`src/rtl/seq_pkg.sv`:
```
// Shared types and defaults for the serial pattern transmitter.
// SEQ_TX_PARITY_EN adds one even-parity bit after each frame's pattern bits.
package seq_pkg;

  typedef enum logic [1:0] {
    ST_IDLE = 2'd0,
    ST_SEND = 2'd1,
    ST_GAP  = 2'd2,
    ST_DONE = 2'd3
  } state_e;

  localparam int SEQ_PAT_W = 4;
  localparam logic [SEQ_PAT_W-1:0] SEQ_PATTERN = 4'b1101;

  // Serial length of one frame, including the parity bit when it is enabled.
  function automatic int frame_len(input int pat_w);
`ifdef SEQ_TX_PARITY_EN
    return pat_w + 1;
`else
    return pat_w;
`endif
  endfunction

endpackage

```
`src/rtl/seq_tx_shreg.sv`:
```
// Loadable MSB-first shift register; zeros are shifted in at the LSB.
module seq_tx_shreg #(
  parameter int W = 4
) (
  input  logic         clk,
  input  logic         rst,
  input  logic         load_i,
  input  logic         shift_i,
  input  logic [W-1:0] data_i,
  output logic         msb_o
);

  logic [W-1:0] sr_q;

  // Load takes priority over shift.
  always_ff @(posedge clk) begin
    if (rst) begin
      sr_q <= '0;
    end else if (load_i) begin
      sr_q <= data_i;
    end else if (shift_i) begin
      sr_q <= {sr_q[W-2:0], 1'b0};
    end else begin
      sr_q <= sr_q;
    end
  end

  assign msb_o = sr_q[W-1];

endmodule

```
`src/rtl/seq_pattern_tx.sv`:
```
// Serial pattern transmitter: repeats PATTERN MSB-first rep_count times with gap idle cycles between frames.
// Build option SEQ_TX_PARITY_EN appends an even-parity bit to every frame.
module seq_pattern_tx
  import seq_pkg::*;
#(
  parameter int                 PAT_W   = SEQ_PAT_W,
  parameter logic [PAT_W-1:0]   PATTERN = SEQ_PATTERN,
  parameter int                 CNT_W   = 8,
  parameter int                 GAP_W   = 4
) (
  input  logic             clk,
  input  logic             rst,
  input  logic             start,
  input  logic [CNT_W-1:0] rep_count,
  input  logic [GAP_W-1:0] gap,
  output logic             out,
  output logic             out_valid,
  output logic             frame,
  output logic             busy,
  output logic             done
);

  localparam int FRAME_L = frame_len(PAT_W);
  localparam int BIT_W   = $clog2(FRAME_L + 1);
  localparam logic [BIT_W-1:0] LAST_IDX     = BIT_W'(FRAME_L - 1);
  localparam logic [BIT_W-1:0] LAST_PAT_IDX = BIT_W'(PAT_W - 1);
  localparam logic [BIT_W-1:0] BIT_ONE      = BIT_W'(1);
  localparam logic [CNT_W-1:0] CNT_ONE      = CNT_W'(1);
  localparam logic [GAP_W-1:0] GAP_ONE      = GAP_W'(1);
  localparam logic             PAR_BIT      = ^PATTERN;
  // The shift register holds the bits still to come after the one on the line.
  localparam logic [PAT_W-1:0] SR_LOAD      = {PATTERN[PAT_W-2:0], 1'b0};

  state_e           state_q;
  logic [BIT_W-1:0] bit_idx_q;
  logic [CNT_W-1:0] rem_q;
  logic [GAP_W-1:0] gap_len_q;
  logic [GAP_W-1:0] gap_cnt_q;
  logic             out_q, out_valid_q, frame_q, busy_q, done_q;

  logic last_bit, frame_start, sr_load, sr_shift, sr_msb, next_bit;

  // Frame boundary decisions shared by the FSM and the shift register.
  always_comb begin
    last_bit    = 1'b0;
    frame_start = 1'b0;
    next_bit    = 1'b0;
    if (state_q == ST_SEND) begin
      last_bit = (bit_idx_q == LAST_IDX);
    end else begin
      last_bit = 1'b0;
    end
    if (state_q == ST_IDLE) begin
      frame_start = start && (rep_count != '0);
    end else if (state_q == ST_GAP) begin
      frame_start = (gap_cnt_q == '0);
    end else begin
      frame_start = last_bit && (rem_q != CNT_ONE) && (gap_len_q == '0);
    end
    if (bit_idx_q == LAST_PAT_IDX) begin
      next_bit = PAR_BIT;
    end else begin
      next_bit = sr_msb;
    end
    sr_load  = frame_start;
    sr_shift = (state_q == ST_SEND) && !frame_start;
  end

  seq_tx_shreg #(.W(PAT_W)) u_shreg (
    .clk     (clk),
    .rst     (rst),
    .load_i  (sr_load),
    .shift_i (sr_shift),
    .data_i  (SR_LOAD),
    .msb_o   (sr_msb)
  );

  // Transfer FSM with counters; outputs are registered for the cycle being entered.
  always_ff @(posedge clk) begin
    if (rst) begin
      state_q     <= ST_IDLE;
      bit_idx_q   <= '0;
      rem_q       <= '0;
      gap_len_q   <= '0;
      gap_cnt_q   <= '0;
      out_q       <= 1'b0;
      out_valid_q <= 1'b0;
      frame_q     <= 1'b0;
      busy_q      <= 1'b0;
      done_q      <= 1'b0;
    end else begin
      case (state_q)
        ST_IDLE: begin
          if (start) begin
            rem_q     <= rep_count;
            gap_len_q <= gap;
            bit_idx_q <= '0;
            if (rep_count != '0) begin
              state_q     <= ST_SEND;
              out_q       <= PATTERN[PAT_W-1];
              out_valid_q <= 1'b1;
              frame_q     <= 1'b1;
              busy_q      <= 1'b1;
            end else begin
              state_q <= ST_DONE;
              done_q  <= 1'b1;
            end
          end else begin
            state_q <= ST_IDLE;
          end
        end
        ST_SEND: begin
          if (last_bit) begin
            rem_q     <= rem_q - CNT_ONE;
            bit_idx_q <= '0;
            if (rem_q == CNT_ONE) begin
              state_q     <= ST_DONE;
              out_q       <= 1'b0;
              out_valid_q <= 1'b0;
              frame_q     <= 1'b0;
              busy_q      <= 1'b0;
              done_q      <= 1'b1;
            end else if (gap_len_q == '0) begin
              out_q   <= PATTERN[PAT_W-1];
              frame_q <= 1'b1;
            end else begin
              state_q     <= ST_GAP;
              gap_cnt_q   <= gap_len_q - GAP_ONE;
              out_q       <= 1'b0;
              out_valid_q <= 1'b0;
              frame_q     <= 1'b0;
            end
          end else begin
            bit_idx_q <= bit_idx_q + BIT_ONE;
            out_q     <= next_bit;
            frame_q   <= 1'b0;
          end
        end
        ST_GAP: begin
          if (gap_cnt_q == '0) begin
            state_q     <= ST_SEND;
            bit_idx_q   <= '0;
            out_q       <= PATTERN[PAT_W-1];
            out_valid_q <= 1'b1;
            frame_q     <= 1'b1;
          end else begin
            gap_cnt_q <= gap_cnt_q - GAP_ONE;
          end
        end
        ST_DONE: begin
          state_q <= ST_IDLE;
          done_q  <= 1'b0;
        end
        default: begin
          state_q     <= ST_IDLE;
          out_q       <= 1'b0;
          out_valid_q <= 1'b0;
          frame_q     <= 1'b0;
          busy_q      <= 1'b0;
          done_q      <= 1'b0;
        end
      endcase
    end
  end

  assign out       = out_q;
  assign out_valid = out_valid_q;
  assign frame     = frame_q;
  assign busy      = busy_q;
  assign done      = done_q;

endmodule

```
`config.mk`:
```
export PLATFORM = asap7
export DESIGN_NAME = seq_pattern_tx
export DESIGN_NICKNAME = d
export VERILOG_FILES = /design/src/rtl/seq_pkg.sv /design/src/rtl/seq_tx_shreg.sv /design/src/rtl/seq_pattern_tx.sv
export SDC_FILE = /design/constraint.sdc
export NUM_CORES = 1
export LEC_CHECK = 0
export ABC_AREA = 1
export BUFFER_PORTS_ARGS = -buffer_cell BUFx2_ASAP7_75t_R
export CAP_MARGIN = 20
export CORE_MARGIN = 2.5
export CORE_UTILIZATION = 50
export CORNER = BC
export CTS_CLUSTER_DIAMETER = 15
export DETAILED_ROUTE_END_ITERATION = 12
export PLACE_DENSITY = 0.82
export SETUP_SLACK_MARGIN = 15.0
export SLEW_MARGIN = 20
export SYNTH_ARGS = -nofsm -noshare
export SYNTH_HDL_FRONTEND = slang
export SYNTH_SLANG_ARGS = --single-unit
```
`constraint.sdc`:
```
# times in ps, capacitances in fF
create_clock -name clk -period 300 [get_ports clk]
set_input_delay 30 -clock clk [delete_from_list [all_inputs] [get_ports clk]]
set_output_delay 30 -clock clk [all_outputs]
set_load 2 [all_outputs]
```
# == Word-level counts from Yosys, hierarchy flattened ==
# Index checks and enable logic that the tools add are counted.
# W data, S select, Z words.
# totals
regBits,29
in_bits,15
output_inout_bits,5
wordCells,102
# op_classes
n_addsub,4
eq_ne,16
mux,46
reduce_logical,24
# ops
cell,count
$mux W4,6
$mux W1,20
$mux W8,2
$pmux W8 S2,1
$reduce_and A5 Y1,3
$mux W2,6
$ne A2 B2 Y1 const B,6
$pmux W1 S3,4
$mux W3,3
$pmux W3 S3,1
$reduce_and A3 Y1,3
$eq A8 B1 Y1 const B,1
$logic_not A4 Y1,2
$ne A8 B1 Y1 const B,1
$pmux W2 S4,1
$pmux W4 S2,1
$reduce_bool A8 Y1,1
$sub A4 B1 Y4 const B,2
$sub A8 B1 Y8 const B,1
$ne A2 B1 Y1 const B,3
$reduce_and A6 Y1,1
$reduce_bool A2 Y1,3
$reduce_bool A3 Y1,2
$eq A2 B2 Y1 const B,2
other kinds (11),14

# == Longest topological paths before layout ==
# logic_depth
depth_word,10
mapped_depth,10
depth_no_buf,9

# == Modules after synthesis ==
# From an unflattened synthesis, not the netlist that was laid out.
# unflattened
cells_unflattened,281
area_unflattened_um2,32.761
# modules_own_cells
module,n_inst,cells_per_inst,area_per_inst_um2,seq_area_each_um2
seq_pattern_tx,1,253,29.320,7.582
seq_tx_shreg,1,28,3.441,1.166

# == Worst setup path after synthesis ==
# OpenSTA, ideal clock, no wires.
# synth_path
path_type,register to register
start,register state_q[0]
end,register u_shreg.sr_q[3]
setup_ps,15.2
t_arrival_ps,161.8
required_ps,284.8
setup_slack_ps,123.0
path_stages_with_launch,11
path_buffers,1
synth_period_minus_slack_ps,177.0
path_cell_list,DFFHQNx1 BUFx12f INVx11 NOR2x2 OAI21x1 INVx4 NOR2x2 OAI21x1 INVx3 OAI21x1 NOR2x2
# synth_between
elab_chain_cells,9
word_cells_on_any_way,12
cone_classes,2 x eq/ne; 4 x mux; 6 x reduce/logical
# synth_lines
item,line,text
from (decl),seq_pattern_tx.sv:34,state_e state_q;
from (signal assigned),seq_pattern_tx.sv:81,state_q <= ST_IDLE;
from (signal assigned),seq_pattern_tx.sv:99,state_q <= ST_SEND;
from (signal assigned),seq_pattern_tx.sv:105,state_q <= ST_DONE;
$eq A2 B1 Y1,"seq_pattern_tx.sv:48, seq_pattern_tx.sv:66",
$mux W1,seq_pattern_tx.sv:48,if (state_q == ST_SEND) begin
$logic_and A1 B1 Y1 (2 in series),seq_pattern_tx.sv:58,frame_start = last_bit && (rem_q != CNT_ONE) && (gap_len_q == '0);
$mux W1,seq_pattern_tx.sv:55,end else if (state_q == ST_GAP) begin
$mux W1,seq_pattern_tx.sv:53,if (state_q == ST_IDLE) begin
$logic_not A1 Y1,seq_pattern_tx.sv:66,sr_shift = (state_q == ST_SEND) && !frame_start;
$logic_and A1 B1 Y1,seq_pattern_tx.sv:66,
$reduce_bool A2 Y1 (no line),-,
to (signal assigned),seq_tx_shreg.sv:20,sr_q <= data_i;
to (signal assigned),seq_tx_shreg.sv:22,"sr_q <= {sr_q[W-2:0], 1'b0};"
to (signal assigned),seq_tx_shreg.sv:24,sr_q <= sr_q;
to (decl),seq_tx_shreg.sv:13,logic [W-1:0] sr_q;
# Several ways; a longest one is shown, not always the timed one.
# A chain may end at the register's enable or synchronous reset.

# == Worst setup path after layout ==
# layout_path
start,register state_q[0]
end,register out_q (netlist: out)
# layout_between
elab_chain_cells,4
word_cells_on_any_way,11
cone_classes,5 x eq/ne; 3 x mux; 3 x reduce/logical
# layout_lines
item,line,text
$eq A2 B1 Y1,"seq_pattern_tx.sv:48, seq_pattern_tx.sv:92",
$mux W1,seq_pattern_tx.sv:48,
$mux W1,seq_pattern_tx.sv:113,if (last_bit) begin
$pmux W1 S3,seq_pattern_tx.sv:92,case (state_q)
to (signal assigned),seq_pattern_tx.sv:100,out_q <= PATTERN[PAT_W-1];
to (signal assigned),seq_pattern_tx.sv:124,out_q <= PATTERN[PAT_W-1];
to (signal assigned),seq_pattern_tx.sv:135,out_q <= next_bit;
to (decl),seq_pattern_tx.sv:39,"logic out_q, out_valid_q, frame_q, busy_q, done_q;"
# Several ways; a longest one is shown, not always the timed one.

==> impl_metrics.py <==
metrics = {
    "logic_synthesis": {
        "synth.largest_area_cell": "DFFHQNx1",
        "syn-num-nets": 255,
        "ys_seq_area_share_pct": 28.4,
        "synth.distinct_cells": 31,
        "synth_top_area_share_pct": 28.4,
        "synth_cells": 240,
        "ys_seq_elements": 29,
        "syn_area_um2": 29.8,
        "avgSynthCellArea_um2": 0.124,
        "synthTopCellsByArea": "DFFHQNx1 (28%), NAND2x1 (11%), NOR2x1 (9.1%)",
        "yosys_warnings": 1,
    },
    "critical_path": {
        "start_kind": "register",
        "crit_family": "buffers and inverters",
        "cp_slowest_cell": "DFFHQNx1",
        "critPathMaxStageDelay_ps": 61,
        "worstPathRequired_ps": 329,
        "cp-end-kind": "register",
        "cp_max_fo": 8,
        "cp_cell_sequence": "BUFx3, INVx11, NOR2x2, OAI21x1, INVx4, NOR2x2, OAI21x1, INVx3, OAI21x1, NOR2x2",
        "crit_buf_inv": 4,
        "path_class": "reg2reg",
        "r2r-start": "state_q[0]",
        "arrival_ps": 245,
        "crit_start": "state_q[0]",
    },
    "cts": {
        "clockBufferDepth": 2,
        "clockRootBuffer": "BUFx2",
        "clock_latency_ps": 37,
        "cts_buffers": 5,
        "clock_sinks": 29,
        "clk_pin_slew_ps": 22,
        "htreeDepth": 2,
        "hold_buffers": 0,
        "cts-resized-gates": 0,
        "post-cts-setup-buffers": 0,
        "cts_tree": "built",
    },
    "cells_and_area": {
        "utilization_pct": 58.9,
        "num_antenna_cells": 0,
        "final_area_um2": 32.9,
        "nNetsFinal": 277,
        "drive_gt1_share_pct": 28.5,
        "area_growth_syn_to_layout_pct": 10.6,
        "nFillCells": 316,
    },
    "sta": {
        "period_needed_ps": 215,
        "finalHoldViolations": 0,
        "tightestPinTransition_ps": 135,
        "fmaxAchievable_ghz": 4.65,
        "rsz0062_at_grt": "false",
        "timing.final.crit_share_pct": 71.7,
        "max_slew_margin_pct": 57.8,
        "skew_ps": 2.79,
        "fin_tns_setup_ps": 0,
        "finalMaxSlewViolations": 0,
        "setup_viol": 0,
    },
    "global_route": {
        "grt_max_degree": 15,
        "grtUsageTotal_pct": 3.91,
        "grt_pass1_wl_um": 841,
        "grt_overflow_total": 0,
        "first_global_vias": 1820,
    },
    "route": {
        "drc": 0,
        "route.detailed.wl_per_inst_um": 1.60,
        "ant_nets": 0,
        "wirelength_um": 506,
        "num_vias": 1951,
        "drtPass1Iterations": 3,
        "drtIter0Drc": 28,
        "routed_via_density": 6.15,
    },
    "placed_design": {
        "dpl.hpwl_um": 403,
        "gp_congestion": 0.525,
        "place_area_um2": 32.1,
        "port_buffers": 19,
    },
    "worst_hold_path": {
        "worstHoldStart": "gap[3]",
        "hold_class": "in2reg",
    },
    "floorplanning": {
        "dieArea_um2": 162,
        "io_pins": 20,
        "die_y_um": 12.7,
        "coreArea_um2": 55.9,
        "row_count": 27,
        "die_x_um": 12.7,
        "initial_core_util_pct": 53.3,
    },
    "pwr": {
        "power.density_mw_per_mm2": 31800,
        "vdd_ir_drop_max_v": 0.00746,
        "p_leak_uw": 0.0194,
    },
    "status": {
        "status": "finished clean",
    },
    "run": {
        "drv_cap": 0,
    },
}
## registers in the layout (all words and copies together) (netlist names)
name and count:
state_q 2, gap_len_q 4, gap_cnt_q 4, u_shreg.sr_q 3, out 1, busy 1, out_valid 1, bit_idx_q 3
rem_q 8, done 1, frame 1
## where the power goes
part           switching, uW  internal (uW)
sequential              59.4            246
clock                   54.2           60.7
combinational            379            247
total                    493            554
## layout make-up
cell class | instances | area [um2] | share of cell area, %
clock buffer | 8 | 0.831 | 2.52
inverter | 27 | 1.44 | 4.38
multi-input combinational | 176 | 18.9 | 57.4
sequential | 29 | 8.46 | 25.7
tap | 54 | 1.57 | 4.78
timing repair buffer | 23 | 1.74 | 5.27
## placed cells by master, fill, tap and decap left out, types with 2 or more instances in the layout
master,count
AND2x2,9
AND3x1,7
AO21x1,10
AOI211x1,2
AOI21x1,23
BUFx2,24
BUFx3,4
BUFx4f,2
DFFHQNx1,29
INVx1,21
INVx2,3
NAND2x1,36
NAND2x2,4
NAND3x1,6
NAND3x2,2
NOR2x1,31
NOR2x2,6
NOR3x1,2
OA21x2,10
OAI21x1,18
OR2x2,2
OR4x1,2
XNOR2x2,2
XOR2x2,2
## final timing paths
path | endpoint | slack (ps) | cells past startpoint
worst max-delay path | out | 85 | 10
worst min-delay path | gap_len_q[3] | 5 | 2
worst max register to register | out | 85 | 10
worst min register to register | done | 37 | 1
## per-stage QoR
stage | hold WS, ps | cells | worst slack (ps) | total power (uW)
6_report | 4.98 | 317 | 84.9 | 1050
2_1_floorplan | 34.8 | 240 | 123 | 895
5_1_grt | 2.05 | 317 | 76.1 | 1090
4_1_cts | 4.64 | 317 | 85.5 | 1050
3_3_place_gp | 36.6 | 309 | 87.3 | 934
3_5_place_dp | 36.9 | 309 | 83.7 | 939
## cells by family (layout without fill, tap and decap cells)
family	after synthesis	in the layout	synth area share, %
compound gates	64	64	24.1
xor+xnor	4	4	2.15
simple gates	108	108	37.2
flops	29	29	28.4
buf+inv	35	58	8.18
## Yosys cell counts, drive strengths merged
master and number:
AND2 9, AND3 8, AO21 10, AOI21 23, AOI211 2, BUF 8, DFFHQN 29, INV 27
NAND2 40, NAND3 8, NOR2 37, NOR3 2, OA21 10, OAI21 18, OAI22 1, OR2 2
OR4 2, XNOR2 2, XOR2 2
## routing by layer
metal / routed length (um) / vias to the layer above / GRT usage, %
M4: 37 / 19 / 1.56
M5: 21 / 0 / 1.56
M3: 240 / 71 / 7.30
M7: 0 / - / 0
M2: 207 / 1045 / 8.66
M6: 0 / 0 / 0
M1: - / 816 / -
Note: power is estimated with default switching activity, not from simulation.
